**config.mk**
```make
export PLATFORM = ihp-sg13g2
export DESIGN_NAME = vram_port_arbiter_flat
export DESIGN_NICKNAME = d
export VERILOG_FILES = /design/src/rtl/vram_arb_pkg.sv /design/src/rtl/vram_port_arbiter_if.sv /design/src/rtl/vram_tag_pipe.sv /design/src/rtl/vram_port_arbiter.sv /design/src/flat_wrapper.sv
export SDC_FILE = /design/constraint.sdc
export NUM_CORES = 1
export LEC_CHECK = 0
export ABC_AREA = 1
export BUFFER_PORTS_ARGS = -buffer_cell sg13g2_buf_4
export CORE_MARGIN = 20
export CORE_UTILIZATION = 38
export CTS_BUF_LIST = sg13g2_buf_2
export DETAILED_ROUTE_END_ITERATION = 16
export GPL_ROUTABILITY_DRIVEN = 0
export PLACE_DENSITY_LB_ADDON = 0.15
export SLEW_MARGIN = 15
export SYNTH_ARGS = -nofsm -noshare
export SYNTH_HDL_FRONTEND = slang
export SYNTH_SLANG_ARGS = --single-unit
export TNS_END_PERCENT = 5
```
**constraint.sdc**
```tcl
create_clock -name clk_pixel -period 0.85 [get_ports clk_pixel]
set_input_delay 0.17 -clock clk_pixel [delete_from_list [all_inputs] [get_ports clk_pixel]]
set_output_delay 0.17 -clock clk_pixel [all_outputs]
set_load 0.01 [all_outputs]
```
**src/rtl/vram_arb_pkg.sv**
```systemverilog
// Shared types and constants for the VRAM port-2 arbiter: request tags and parameter ranges.
package vram_arb_pkg;

    localparam int unsigned ADDR_W = 16;
    localparam int unsigned DATA_W = 8;
    localparam int unsigned WAIT_W = 8;
    localparam int unsigned STAT_W = 16;

    localparam int unsigned RD_LATENCY_MIN   = 1;
    localparam int unsigned RD_LATENCY_MAX   = 4;
    localparam int unsigned DMA_MAX_WAIT_MIN = 2;
    localparam int unsigned DMA_MAX_WAIT_MAX = 255;

    typedef enum logic [1:0] {
        TAG_NONE = 2'd0,
        TAG_VID  = 2'd1,
        TAG_SPR  = 2'd2,
        TAG_DMA  = 2'd3
    } tag_t;

endpackage

```
**src/rtl/vram_port_arbiter_if.sv**
```systemverilog
// Requester and memory-port bundle for vram_port_arbiter; slave = arbiter side, master = requesters/memory.
interface vram_port_arbiter_if;
    import vram_arb_pkg::*;

    logic              vid_req;
    logic [ADDR_W-1:0] vid_addr;
    logic              spr_req;
    logic [ADDR_W-1:0] spr_addr;
    logic              spr_gnt;
    logic              dma_req;
    logic [ADDR_W-1:0] dma_addr;
    logic              dma_gnt;
    logic              mem_en;
    logic [ADDR_W-1:0] mem_addr;
    logic [DATA_W-1:0] mem_din;
    logic [DATA_W-1:0] rd_data;
    logic              vid_valid;
    logic              spr_valid;
    logic              dma_valid;
    logic [STAT_W-1:0] stat_spr_stalls;
    logic [STAT_W-1:0] stat_dma_stalls;

    modport slave (
        input  vid_req, vid_addr, spr_req, spr_addr, dma_req, dma_addr, mem_din,
        output spr_gnt, dma_gnt, mem_en, mem_addr, rd_data,
               vid_valid, spr_valid, dma_valid, stat_spr_stalls, stat_dma_stalls
    );

    modport master (
        output vid_req, vid_addr, spr_req, spr_addr, dma_req, dma_addr, mem_din,
        input  spr_gnt, dma_gnt, mem_en, mem_addr, rd_data,
               vid_valid, spr_valid, dma_valid, stat_spr_stalls, stat_dma_stalls
    );

endinterface

```
**src/rtl/vram_tag_pipe.sv**
```systemverilog
// Tag shift register matching the memory read latency; last stage decodes to one-hot valids.
module vram_tag_pipe
    import vram_arb_pkg::*;
#(
    parameter int unsigned DEPTH = 1
) (
    input  logic clk,
    input  logic rst,
    input  tag_t tag_in,
    output logic vid_valid,
    output logic spr_valid,
    output logic dma_valid
);

    tag_t tag_q [DEPTH];
    tag_t tag_d [DEPTH];

    always_comb begin
        tag_d[0] = tag_in;
        for (int i = 1; i < int'(DEPTH); i++) begin
            tag_d[i] = tag_q[i-1];
        end
    end

    // Async clear drops anything in flight so no stale valid follows a reset.
    always_ff @(posedge clk or posedge rst) begin
        if (rst) begin
            for (int i = 0; i < int'(DEPTH); i++) begin
                tag_q[i] <= TAG_NONE;
            end
        end else begin
            for (int i = 0; i < int'(DEPTH); i++) begin
                tag_q[i] <= tag_d[i];
            end
        end
    end

    assign vid_valid = (tag_q[DEPTH-1] == TAG_VID);
    assign spr_valid = (tag_q[DEPTH-1] == TAG_SPR);
    assign dma_valid = (tag_q[DEPTH-1] == TAG_DMA);

endmodule

```
**src/rtl/vram_port_arbiter.sv**
```systemverilog
// Read-port arbiter: video > starved DMA > sprite > DMA, tagged data return after RD_LATENCY.
// Optional stall counters built when VRAM_ARB_STATS_EN is defined.
module vram_port_arbiter
    import vram_arb_pkg::*;
#(
    parameter int unsigned RD_LATENCY   = 1,
    parameter int unsigned DMA_MAX_WAIT = 8
) (
    input  logic                 clk_pixel,
    input  logic                 reset,
    vram_port_arbiter_if.slave   bus
);

    if (RD_LATENCY < RD_LATENCY_MIN || RD_LATENCY > RD_LATENCY_MAX) begin : g_bad_latency
        $error("vram_port_arbiter: RD_LATENCY out of range");
    end
    if (DMA_MAX_WAIT < DMA_MAX_WAIT_MIN || DMA_MAX_WAIT > DMA_MAX_WAIT_MAX) begin : g_bad_wait
        $error("vram_port_arbiter: DMA_MAX_WAIT out of range");
    end

    tag_t              grant_tag_c;
    logic              spr_gnt_c;
    logic              dma_gnt_c;
    logic [ADDR_W-1:0] mem_addr_c;
    logic              dma_starved_c;
    logic [WAIT_W-1:0] dma_wait_q;
    logic [WAIT_W-1:0] dma_wait_d;

    assign dma_starved_c = (dma_wait_q == WAIT_W'(DMA_MAX_WAIT));

    // Fixed-priority grant; a starved DMA jumps ahead of sprite but never video.
    always_comb begin
        grant_tag_c = TAG_NONE;
        spr_gnt_c   = 1'b0;
        dma_gnt_c   = 1'b0;
        mem_addr_c  = '0;
        if (bus.vid_req) begin
            grant_tag_c = TAG_VID;
            mem_addr_c  = bus.vid_addr;
        end else if (bus.dma_req && dma_starved_c) begin
            grant_tag_c = TAG_DMA;
            dma_gnt_c   = 1'b1;
            mem_addr_c  = bus.dma_addr;
        end else if (bus.spr_req) begin
            grant_tag_c = TAG_SPR;
            spr_gnt_c   = 1'b1;
            mem_addr_c  = bus.spr_addr;
        end else if (bus.dma_req) begin
            grant_tag_c = TAG_DMA;
            dma_gnt_c   = 1'b1;
            mem_addr_c  = bus.dma_addr;
        end
    end

    assign bus.spr_gnt  = spr_gnt_c;
    assign bus.dma_gnt  = dma_gnt_c;
    assign bus.mem_en   = (grant_tag_c != TAG_NONE);
    assign bus.mem_addr = mem_addr_c;
    assign bus.rd_data  = bus.mem_din;

    always_comb begin
        dma_wait_d = dma_wait_q;
        if (!bus.dma_req || dma_gnt_c) begin
            dma_wait_d = '0;
        end else if (!dma_starved_c) begin
            dma_wait_d = dma_wait_q + WAIT_W'(1);
        end
    end

    always_ff @(posedge clk_pixel or posedge reset) begin
        if (reset) begin
            dma_wait_q <= '0;
        end else begin
            dma_wait_q <= dma_wait_d;
        end
    end

    vram_tag_pipe #(
        .DEPTH (RD_LATENCY)
    ) u_tag_pipe (
        .clk       (clk_pixel),
        .rst       (reset),
        .tag_in    (grant_tag_c),
        .vid_valid (bus.vid_valid),
        .spr_valid (bus.spr_valid),
        .dma_valid (bus.dma_valid)
    );

`ifdef VRAM_ARB_STATS_EN
    logic [STAT_W-1:0] spr_stalls_q;
    logic [STAT_W-1:0] spr_stalls_d;
    logic [STAT_W-1:0] dma_stalls_q;
    logic [STAT_W-1:0] dma_stalls_d;

    // Saturating stall counters, cleared only by reset.
    always_comb begin
        spr_stalls_d = spr_stalls_q;
        dma_stalls_d = dma_stalls_q;
        if (bus.spr_req && !spr_gnt_c && (spr_stalls_q != '1)) begin
            spr_stalls_d = spr_stalls_q + STAT_W'(1);
        end
        if (bus.dma_req && !dma_gnt_c && (dma_stalls_q != '1)) begin
            dma_stalls_d = dma_stalls_q + STAT_W'(1);
        end
    end

    always_ff @(posedge clk_pixel or posedge reset) begin
        if (reset) begin
            spr_stalls_q <= '0;
            dma_stalls_q <= '0;
        end else begin
            spr_stalls_q <= spr_stalls_d;
            dma_stalls_q <= dma_stalls_d;
        end
    end

    assign bus.stat_spr_stalls = spr_stalls_q;
    assign bus.stat_dma_stalls = dma_stalls_q;
`else
    assign bus.stat_spr_stalls = '0;
    assign bus.stat_dma_stalls = '0;
`endif

endmodule

```
**src/flat_wrapper.sv**
```systemverilog
// flat-port wrapper written by rule: the top's interface ports become plain ports
module vram_port_arbiter_flat import vram_arb_pkg::*;
#(
    parameter int unsigned RD_LATENCY   = 1,
    parameter int unsigned DMA_MAX_WAIT = 8
)
  (clk_pixel, reset, bus_vid_req, bus_vid_addr, bus_spr_req, bus_spr_addr, bus_dma_req, bus_dma_addr, bus_mem_din, bus_spr_gnt, bus_dma_gnt, bus_mem_en, bus_mem_addr, bus_rd_data, bus_vid_valid, bus_spr_valid, bus_dma_valid, bus_stat_spr_stalls, bus_stat_dma_stalls);
  vram_port_arbiter_if bus_i ();
  input  logic clk_pixel;
  input  logic reset;
  input wire logic [$bits(bus_i.vid_req)-1:0] bus_vid_req;
  input wire logic [$bits(bus_i.vid_addr)-1:0] bus_vid_addr;
  input wire logic [$bits(bus_i.spr_req)-1:0] bus_spr_req;
  input wire logic [$bits(bus_i.spr_addr)-1:0] bus_spr_addr;
  input wire logic [$bits(bus_i.dma_req)-1:0] bus_dma_req;
  input wire logic [$bits(bus_i.dma_addr)-1:0] bus_dma_addr;
  input wire logic [$bits(bus_i.mem_din)-1:0] bus_mem_din;
  output wire logic [$bits(bus_i.spr_gnt)-1:0] bus_spr_gnt;
  output wire logic [$bits(bus_i.dma_gnt)-1:0] bus_dma_gnt;
  output wire logic [$bits(bus_i.mem_en)-1:0] bus_mem_en;
  output wire logic [$bits(bus_i.mem_addr)-1:0] bus_mem_addr;
  output wire logic [$bits(bus_i.rd_data)-1:0] bus_rd_data;
  output wire logic [$bits(bus_i.vid_valid)-1:0] bus_vid_valid;
  output wire logic [$bits(bus_i.spr_valid)-1:0] bus_spr_valid;
  output wire logic [$bits(bus_i.dma_valid)-1:0] bus_dma_valid;
  output wire logic [$bits(bus_i.stat_spr_stalls)-1:0] bus_stat_spr_stalls;
  output wire logic [$bits(bus_i.stat_dma_stalls)-1:0] bus_stat_dma_stalls;
  assign bus_i.vid_req = bus_vid_req;
  assign bus_i.vid_addr = bus_vid_addr;
  assign bus_i.spr_req = bus_spr_req;
  assign bus_i.spr_addr = bus_spr_addr;
  assign bus_i.dma_req = bus_dma_req;
  assign bus_i.dma_addr = bus_dma_addr;
  assign bus_i.mem_din = bus_mem_din;
  assign bus_spr_gnt = bus_i.spr_gnt;
  assign bus_dma_gnt = bus_i.dma_gnt;
  assign bus_mem_en = bus_i.mem_en;
  assign bus_mem_addr = bus_i.mem_addr;
  assign bus_rd_data = bus_i.rd_data;
  assign bus_vid_valid = bus_i.vid_valid;
  assign bus_spr_valid = bus_i.spr_valid;
  assign bus_dma_valid = bus_i.dma_valid;
  assign bus_stat_spr_stalls = bus_i.stat_spr_stalls;
  assign bus_stat_dma_stalls = bus_i.stat_dma_stalls;
  vram_port_arbiter #(.RD_LATENCY(RD_LATENCY), .DMA_MAX_WAIT(DMA_MAX_WAIT)) u_core (.clk_pixel(clk_pixel), .reset(reset), .bus(bus_i));
endmodule
```
==> flow_metrics.py, run 1 <==
metrics = {
    "worst_setup_path": {
        "worstPathMaxFanout": 8,
        "startpoint_type": "flop",
        "setup.worst_path.end_class": "output pin",
        "criticalPathCategory": "flop to output pin",
        "cp_slowest_cell": "dfrbpq_2",
        "cp_top_family": "simple AND/OR/NAND/NOR gates",
        "crit_required_ns": 0.68,
        "crit_path_max_incr_delay_ns": 0.20,
        "cp_cell_sequence": "nor2_2, nand3_1, nor2b_2, buf_8, nor3_1, nor2b_1, nand2_1, buf_4",
        "critical_path_buf_inv_count": 2,
        "cp_data_arrival_time_ns": 1.05,
    },
    "cells_and_area": {
        "syn_to_final_growth_pct": 58.9,
        "antennaDiodeCount": 0,
        "drive_above_1_share_pct": 44.8,
        "finalNetCount": 372,
        "instances_no_fill": 310,
    },
    "route": {
        "viasPerCell": 4.32,
        "drt-pass1-iter-count": 4,
        "drt_iter0_markers": 51,
        "drc_errors": 0,
        "vias": 1338,
        "ant_nets": 0,
        "drt_wl_total_um": 6570,
        "wl_per_cell_um": 21.2,
    },
    "synth": {
        "synthTopCellsByCount": "40 x buf_1, 38 x nand2_1, 21 x inv_1, 20 x nand3_1, 19 x nor2b_1",
        "syn_area_um2": 2310,
        "avgSynthCellArea_um2": 11.1,
        "yosysSeqAreaShare_pct": 21.2,
        "synth_top_area_share_pct": 21.2,
        "ys.flop_type": "dfrbpq_1",
        "synth_top_cell_by_area": "dfrbpq_1",
        "post_synth_num_cell_types": 23,
        "synth_seq_cells": 10,
        "yosysMostFrequentCell": "buf_1",
        "yosysWarnings": 1,
        "synth.area.top_cells": "dfrbpq_1 21%, buf_1 13%, nand2_1 12%",
        "syn_inst": 208,
    },
    "sta": {
        "tightestPinTransition_ns": 0.121,
        "slew_headroom_pct": 95.2,
        "setup-tns-final_ns": -6.83,
        "setup_ws_ns": -0.368,
        "rsz0062_at_grt": "true",
        "whs_ns": 0.264,
        "max_freq_mhz": 821,
        "fin_crit_sh_pct": 143,
        "finalMaxSlewViolations": 0,
        "period_needed_ns": 1.22,
        "hold_viol": 0,
        "finalSetupViolations": 26,
        "fin_skew_ns": 0.00128,
        "drv_fanout": 0,
    },
    "clocking": {
        "cts_tree": "built",
        "cts_buffers": 3,
        "ctsHtreeMaxLevel": 1,
        "clock_sinks": 10,
        "root_buffer": "buf_2",
        "clk_pin_slew_worst_paths_ns": 0.06,
        "clockBufferDepth": 2,
        "post-cts-setup-buffers": 0,
        "clock_latency_ns": 0.16,
    },
    "placement": {
        "io_buffers": 74,
        "place.detailed.hpwl_um": 6020,
        "placedCellCount": 306,
    },
    "global_routing": {
        "grt_overflow": 0,
        "grt_first_pass_wirelength_um": 10000,
        "grt_usage_pct": 6.58,
        "antenna_found_initial": 0,
        "grt_pass1_vias": 1476,
        "grt_start_max_net_pins": 9,
    },
    "power_and_ir_drop": {
        "seq_power_share_pct": 47.9,
        "p_clk_share_pct": 14.2,
        "leakage_uw": 0.146,
        "sw_frac_of_total_pct": 23.4,
        "power.density_nw_per_um2": 371,
        "power_frac_comb_pct": 37.9,
        "p_sw_uw": 319,
        "p_total_uw": 1360,
        "ir_drop_v": 0.00540,
        "internal_power_uw": 1040,
    },
    "floorplanning": {
        "die_y_um": 118,
        "initial_utilization_pct": 41.4,
        "core_um2": 5580,
        "ioPinCount": 123,
        "well_tap_count": 0,
        "fp.dieW_um": 118,
        "rows": 19,
        "die_area_um2": 13900,
    },
    "run_status": {
        "violations": "negative setup slack",
        "outcome": "finished with violations",
    },
    "run": {
        "max_cap_viol_count": 0,
    },
    "min_path": {
        "hold_class": "primary input to async pin",
    },
}
[power by group through the flow]
stage	clock, µW	combinational (µW)	sequential (µW)
2_1_floorplan	0	255	663
5_1_grt	220	562	652
3_3_place_gp	0	499	662
6_report	194	516	653
4_1_cts	201	511	651
3_5_place_dp	0	505	662
[repair_timing]
item                                    4_1_cts  5_1_grt
hold buffers                                  0        0
endpoints found under the setup margin       27       27
gates resized for setup                       2        6
pin swaps                                     0        6
hold endpoints to repair                      0        0
[sequential cells by signal, summed over array words and instances, names as in the netlist]
| name | flops |
|---|---|
| u_core.dma_wait_q | 8 |
| u_core.u_tag_pipe.tag_q | 2 |
[stage by stage]
stage                     cell area (µm²)  utilization [%]  worst slack, ns
after floorplan                      2570                -          -0.0533
after global placement               3610             64.6           -0.218
after detailed placement             3610             64.6           -0.235
after CTS                            3660             65.5           -0.385
after global routing                 3670             65.8           -0.482
final                                3670             65.8           -0.368
[worst paths after layout]
| check | from | to | slack, ns | cells after the start |
|---|---|---|---|---|
| worst max-delay path | u_core.dma_wait_q[1] | bus_mem_addr[0] | -0.37 | 8 |
| max in group asynchronous | reset | u_core.u_tag_pipe.tag_q[1] | 0.47 | 3 |
| worst min-delay path | reset | u_core.dma_wait_q[3] | 0.26 | 2 |
| min in group clk_pixel | bus_dma_req | u_core.u_tag_pipe.tag_q[1] | 0.27 | 4 |
| worst min register to register | u_core.dma_wait_q[7] | u_core.dma_wait_q[7] | 0.42 | 3 |
| worst max register to register | u_core.dma_wait_q[3] | u_core.dma_wait_q[2] | -0.08 | 9 |
[routing by layer]
metal | global-route usage, % | wire, µm | part of all wire [%] | up-vias
Metal5 | 0 | 0 | 0 | -
Metal1 | - | - | - | 772
Metal4 | 0 | 39 | 0.59 | 0
Metal3 | 11.3 | 3160 | 48 | 7
Metal2 | 15.6 | 3370 | 51 | 559
[cells by family after synthesis]
logic type             Yosys count  share of synthesized area [%]
buffers and inverters           72                           25.6
XOR/XNOR                         6                           3.77
AO/OA/AOI/OAI                    2                           1.02
AND/OR/NAND/NOR                117                           48.1
other                            1                          0.314
flip-flops                      10                           21.2
[final cells by class]
class	instances	area [µm²]
sequential	10	495
timing repair buffer	115	1510
fill	324	1910
inverter	24	143
tie	32	232
clock buffer	4	36.3
multi-input combinational	125	1260
[worst reg2reg max path: stages, from the launching register on]
cell	delay, ns
dfrbpq_2	0.21
inv_4	0.03
nor3_2	0.08
buf_2	0.10
nand2_2	0.06
nand2_2	0.07
buf_1	0.09
nand2_2	0.05
nand2_2	0.09
nor2b_1	0.05
[placed cells by master, fill, tap and decap left out, drive strengths merged]
cell	count
inv	24
xor2	1
nand2	45
dfrbpq	10
tielo	32
nor2	5
a21oi	2
nor2b	30
xnor2	5
nor3	17
nand3	20
buf	119
No activity file was read; power rests on OpenSTA's default activity.
==> run 2, diff against run 1 <==
--- a/config.mk
+++ b/config.mk
@@ -8,7 +8,7 @@
 export ABC_AREA = 1
 export BUFFER_PORTS_ARGS = -buffer_cell sg13g2_buf_4
 export CORE_MARGIN = 20
-export CORE_UTILIZATION = 38
+export CORE_UTILIZATION = 43
 export CTS_BUF_LIST = sg13g2_buf_2
 export DETAILED_ROUTE_END_ITERATION = 16
 export GPL_ROUTABILITY_DRIVEN = 0
==> constraint.sdc (replaced) <==
create_clock -name clk_pixel -period 1.4 [get_ports clk_pixel]
set_input_delay 0.28 -clock clk_pixel [delete_from_list [all_inputs] [get_ports clk_pixel]]
set_output_delay 0.28 -clock clk_pixel [all_outputs]
set_load 0.01 [all_outputs]
==> flow_metrics.py, run 2 (synthesis results as in run 1) <==
metrics = {
    "run_status": {
        "outcome": "finished, final reports clean",
    },
    "placement": {
        "place.detailed.hpwl_um": 5340,
        "post-place-ws_ns": 0.0643,
        "placedCellCount": 277,
        "io_buffers": 74,
    },
    "power_and_ir_drop": {
        "p_total_uw": 774,
        "p_clk_share_pct": 12.1,
        "internal_power_uw": 601,
        "leakage_uw": 0.129,
        "ir_drop_v": 0.00278,
        "power.density_nw_per_um2": 231,
        "power_frac_comb_pct": 36.4,
        "seq_power_share_pct": 51.5,
        "p_sw_uw": 173,
        "sw_frac_of_total_pct": 22.4,
    },
    "worst_setup_path": {
        "regToRegSetupSlack_ns": 0.48,
        "startpoint_type": "primary input",
        "timing.rr.end": "u_core.dma_wait_q[2]",
        "cp_data_arrival_time_ns": 1.05,
        "criticalPathCategory": "primary input to output pin",
        "cp_cell_sequence": "buf_4, inv_4, nor3_2, nor2b_2, buf_2, nor3_2, nor2b_2, nand2_1, buf_4",
        "crit_end": "bus_mem_addr[14]",
        "worst-r2r-cell-count": 9,
        "crit_required_ns": 1.12,
        "cp_slowest_cell": "nor2b_2",
        "worstPathMaxFanout": 7,
        "setup.worst_path.end_class": "output pin",
        "r2r-start": "u_core.dma_wait_q[5]",
        "startpoint": "bus_dma_req",
        "crit_path_max_incr_delay_ns": 0.16,
    },
    "clocking": {
        "cts_tree": "built",
        "clock_sinks": 10,
        "root_buffer": "buf_2",
        "ctsHtreeMaxLevel": 1,
        "clk_pin_slew_worst_paths_ns": 0.05,
        "clockBufferDepth": 2,
        "clock_latency_ns": 0.15,
        "cts_buffers": 3,
    },
    "floorplanning": {
        "initial_utilization_pct": 46.6,
        "well_tap_count": 0,
        "rows": 18,
        "ioPinCount": 123,
        "die_area_um2": 12800,
        "die_y_um": 113,
        "fp.dieW_um": 113,
        "core_um2": 4960,
    },
    "global_routing": {
        "grt_first_pass_wirelength_um": 8890,
        "grt_pass1_vias": 1344,
        "grt_usage_pct": 6.38,
        "grt_start_max_net_pins": 9,
        "antenna_found_initial": 0,
        "grt_overflow": 0,
    },
    "sta": {
        "finalSetupViolations": 0,
        "slew_headroom_pct": 91.3,
        "hold_viol": 0,
        "max_freq_mhz": 754,
        "tightestPinTransition_ns": 0.219,
        "drv_fanout": 0,
        "fin_skew_ns": 0.00188,
        "finalMaxSlewViolations": 0,
        "fin_crit_sh_pct": 94.7,
        "setup_ws_ns": 0.0743,
        "rsz0062_at_grt": "true",
        "period_needed_ns": 1.33,
    },
    "cells_and_area": {
        "top_register": "u_core.dma_wait_q",
        "layout_commonest_cell": "buf_4",
        "finalNetCount": 345,
        "instances_no_fill": 282,
        "final_cell_mix": "75 x buf_4, 38 x nand2_1, 32 x tielo",
        "largest_reg_flops": 8,
        "drive_above_1_share_pct": 44.0,
        "syn_to_final_growth_pct": 44.9,
        "nFillCells": 263,
        "reg_top3": "u_core.dma_wait_q x8, u_core.u_tag_pipe.tag_q x2",
        "antennaDiodeCount": 0,
    },
    "route": {
        "drt_wl_total_um": 5920,
        "drt-pass1-iter-count": 4,
        "drc_errors": 0,
        "wl_metal2_um": 2870,
        "vias": 1235,
        "routed.top_layer": "Metal4",
        "ant_nets": 0,
        "drt_iter0_markers": 33,
        "viasPerCell": 4.38,
        "wl_metal3_um": 3010,
        "wl_per_cell_um": 21.0,
        "wl_metal4_um": 40,
    },
    "min_path": {
        "hold_class": "primary input to flop",
        "min_delay_path_depth": 2,
    },
    "run": {
        "max_cap_viol_count": 0,
    },
}
-- run 2: power groups by stage --
stage | Sequential (µW) | Combinational, µW | Clock [µW]
final | 399 | 282 | 93.7
after global routing | 399 | 308 | 108
after CTS | 397 | 279 | 96.3
after detailed placement | 403 | 279 | 0
after global placement | 403 | 278 | 0
after floorplan | 402 | 151 | 0
-- run 2: area by class of cell --
cell class              instances  area [µm²]  area share (%)
repair buffers                 88        1220            36.6
inverters                      24         143            4.28
multi-input cells             125        1220            36.5
tie cells                      32         232            6.93
clock buffers                   3        27.2           0.813
flip-flops and latches         10         499            14.9
-- run 2: per-stage QoR --
| stage | hold WS [ns] | cell area [µm²] | TNS [ns] | utilization (%) |
|---|---|---|---|---|
| global placement | 0.343 | 3290 | 0 | 66.3 |
| CTS | 0.276 | 3320 | 0 | 66.8 |
| global route | 0.269 | 3350 | -0.235 | 67.5 |
| finish | 0.279 | 3350 | 0 | 67.5 |
| floorplan | 0.330 | 2540 | 0 | - |
| detailed placement | 0.348 | 3290 | 0 | 66.3 |
-- run 2: worst min path at each step --
stage,startpoint,end
after global routing,bus_vid_req,u_core.u_tag_pipe.tag_q[1]
final,bus_vid_req,u_core.u_tag_pipe.tag_q[1]
after detailed placement,u_core.dma_wait_q[0],u_core.dma_wait_q[0]
after CTS,bus_vid_req,u_core.u_tag_pipe.tag_q[1]
after floorplan,u_core.dma_wait_q[7],u_core.dma_wait_q[7]
after global placement,u_core.dma_wait_q[0],u_core.dma_wait_q[0]
-- run 2: timing repair --
action,in CTS,in global routing
endpoints found under the setup margin,0,17
setup buffers,0,2
hold buffers,0,0
resized for setup,0,7
-- run 2: per-layer routing --
metal	up-vias	track usage, %
Metal5	-	0
Metal4	0	0
Metal3	4	11.8
Metal2	513	14.0
Metal1	718	-
-- run 2: critical path: cells and delay by family --
family                 cells  cell delay [ns]
buffers and inverters      4             0.34
AND/OR/NAND/NOR            5             0.43
==> run 3, diff against run 2 <==
--- a/config.mk
+++ b/config.mk
@@ -7,12 +7,15 @@
 export LEC_CHECK = 0
 export ABC_AREA = 1
 export BUFFER_PORTS_ARGS = -buffer_cell sg13g2_buf_4
+export CAP_MARGIN = 5
 export CORE_MARGIN = 20
 export CORE_UTILIZATION = 43
 export CTS_BUF_LIST = sg13g2_buf_2
 export DETAILED_ROUTE_END_ITERATION = 16
 export GPL_ROUTABILITY_DRIVEN = 0
 export PLACE_DENSITY_LB_ADDON = 0.15
+export SETUP_SLACK_MARGIN = 0.3
+export SKIP_CTS_REPAIR_TIMING = 1
 export SLEW_MARGIN = 15
 export SYNTH_ARGS = -nofsm -noshare
 export SYNTH_HDL_FRONTEND = slang
==> flow_metrics.py, run 3 (synthesis results as in run 1) <==
metrics = {
    "run_status": {
        "outcome": "finished, final reports clean",
    },
    "global_routing": {
        "grt_first_pass_wirelength_um": 8730,
        "grt_pass1_vias": 1273,
        "grt_usage_pct": 6.42,
        "antenna_found_initial": 0,
        "grt_start_max_net_pins": 9,
        "grt_overflow": 0,
    },
    "power_and_ir_drop": {
        "power.density_nw_per_um2": 227,
        "ir_drop_v": 0.00605,
        "leakage_uw": 0.118,
        "p_total_uw": 801,
    },
    "sta": {
        "drv_fanout": 0,
        "finalMaxSlewViolations": 0,
        "hold_viol": 0,
        "fin_crit_sh_pct": 96.2,
        "rsz0062_at_grt": "true",
        "fin_skew_ns": 0.00162,
        "max_freq_mhz": 743,
        "slew_headroom_pct": 91.3,
        "whs_ns": 0.309,
        "finalSetupViolations": 0,
        "tightestPinTransition_ns": 0.218,
        "period_needed_ns": 1.35,
    },
    "clocking": {
        "clk_pin_slew_worst_paths_ns": 0.05,
        "root_buffer": "buf_2",
        "clockBufferDepth": 2,
        "clock_latency_ns": 0.15,
        "ctsHtreeMaxLevel": 1,
        "clock_sinks": 10,
        "cts_tree": "built",
        "cts_buffers": 3,
    },
    "run": {
        "max_cap_viol_count": 0,
    },
    "worst_setup_path": {
        "crit_required_ns": 1.12,
        "worst_path_most_repeated_cell": "nand2_2",
        "cp_data_arrival_time_ns": 1.07,
        "setup.worst_path.end_class": "output pin",
        "crit_path_max_incr_delay_ns": 0.22,
        "cp_cell_sequence": "inv_4, nor3_2, buf_1, nand2_2, nand2_2, buf_2, nand3_1, nand2_2, buf_4",
        "worstPathMaxFanout": 5,
        "criticalPathCategory": "flop to output pin",
        "cp_slowest_cell": "dfrbpq_2",
        "worst-r2r-cell-count": 9,
        "regToRegSetupSlack_ns": 0.41,
        "startpoint_type": "flop",
    },
    "cells_and_area": {
        "antennaDiodeCount": 0,
        "largest_reg_flops": 8,
        "final_cell_mix": "70 x buf_4, 32 x tielo, 30 x nand2_1",
        "nFillCells": 266,
        "reg_top3": "u_core.dma_wait_q x8, u_core.u_tag_pipe.tag_q x2",
        "layout_commonest_cell": "buf_4",
        "stdcell_area_um2": 3530,
        "drive_above_1_share_pct": 46.9,
        "top_register": "u_core.dma_wait_q",
        "syn_to_final_growth_pct": 52.7,
        "finalNetCount": 353,
        "instances_no_fill": 290,
    },
    "floorplanning": {
        "die_area_um2": 12800,
        "die_y_um": 113,
        "core_um2": 4960,
        "ioPinCount": 123,
        "initial_utilization_pct": 46.6,
        "rows": 18,
        "well_tap_count": 0,
        "fp.dieW_um": 113,
    },
    "route": {
        "drc_errors": 0,
        "drt_wl_total_um": 6420,
        "vias": 1260,
        "drt-pass1-iter-count": 4,
        "ant_nets": 0,
        "wl_per_cell_um": 22.1,
        "viasPerCell": 4.34,
        "drt_iter0_markers": 39,
    },
    "min_path": {
        "min_delay_path_depth": 3,
        "hold_class": "primary input to flop",
    },
    "placement": {
        "place.detailed.hpwl_um": 5540,
        "io_buffers": 74,
        "placedCellCount": 278,
        "placed_cell_area_um2": 3300,
    },
}
==> run 3: cell types whose count changed in the layout (fill, tap and decap cells not counted), moves of 3 or more <==
cell | before | now
nand2_1 | 38 | 30
buf_1 | 6 | 15
buf_8 | 2 | 9
nand2_2 | 7 | 15
buf_4 | 75 | 70
buf_2 | 8 | 5
==> run 3: cell type report <==
cell class	count	area, µm²	share of cell area (%)
Tie cell	32	232	6.58
Inverter	24	145	4.11
Clock buffer	3	27.2	0.771
Multi-Input combinational cell	125	1270	35.9
Timing Repair Buffer	96	1360	38.4
Sequential cell	10	503	14.2
==> run 3: routing by layer <==
metal / wire [µm] / vias to the layer above / GRT usage [%]
Metal3: 3060 / 4 / 11.4
Metal4: 6 / 0 / 0.0382
Metal1: - / 736 / -
Metal2: 3350 / 520 / 14.7
Metal5: 0 / - / 0
==> run 3: power by group <==
group / total (µW) / switching (µW) / internal, µW
logic: 307 / 126 / 180
clock network: 94.1 / 51.6 / 42.4
registers: 400 / 4.68 / 395
total: 801 / 183 / 618
==> run 3: worst paths after layout <==
path,from,to
setup / recovery,u_core.dma_wait_q[3],bus_mem_addr[8]
hold / removal,bus_dma_req,u_core.u_tag_pipe.tag_q[1]
setup reg to reg,u_core.dma_wait_q[3],u_core.dma_wait_q[1]
hold reg to reg,u_core.dma_wait_q[7],u_core.dma_wait_q[7]
max in group asynchronous,reset,u_core.dma_wait_q[1]
min in group asynchronous,reset,u_core.dma_wait_q[6]
==> run 3: worst max-delay path: cells and delay by family (launching register included) <==
kind	cells	cell delay (ns)
simple gates	5	0.37
flops	1	0.22
buf+inv	4	0.34
==> run 3: per-stage QoR <==
stage               setup WS [ns]  TNS, ns  utilization, %
finish                     0.0533        0            71.1
global route              -0.0483   -0.444            71.1
CTS                       -0.0240  -0.0483            67.1
detailed placement         0.0525        0            66.6
global placement           0.0658        0            66.6
floorplan                   0.306        0               -
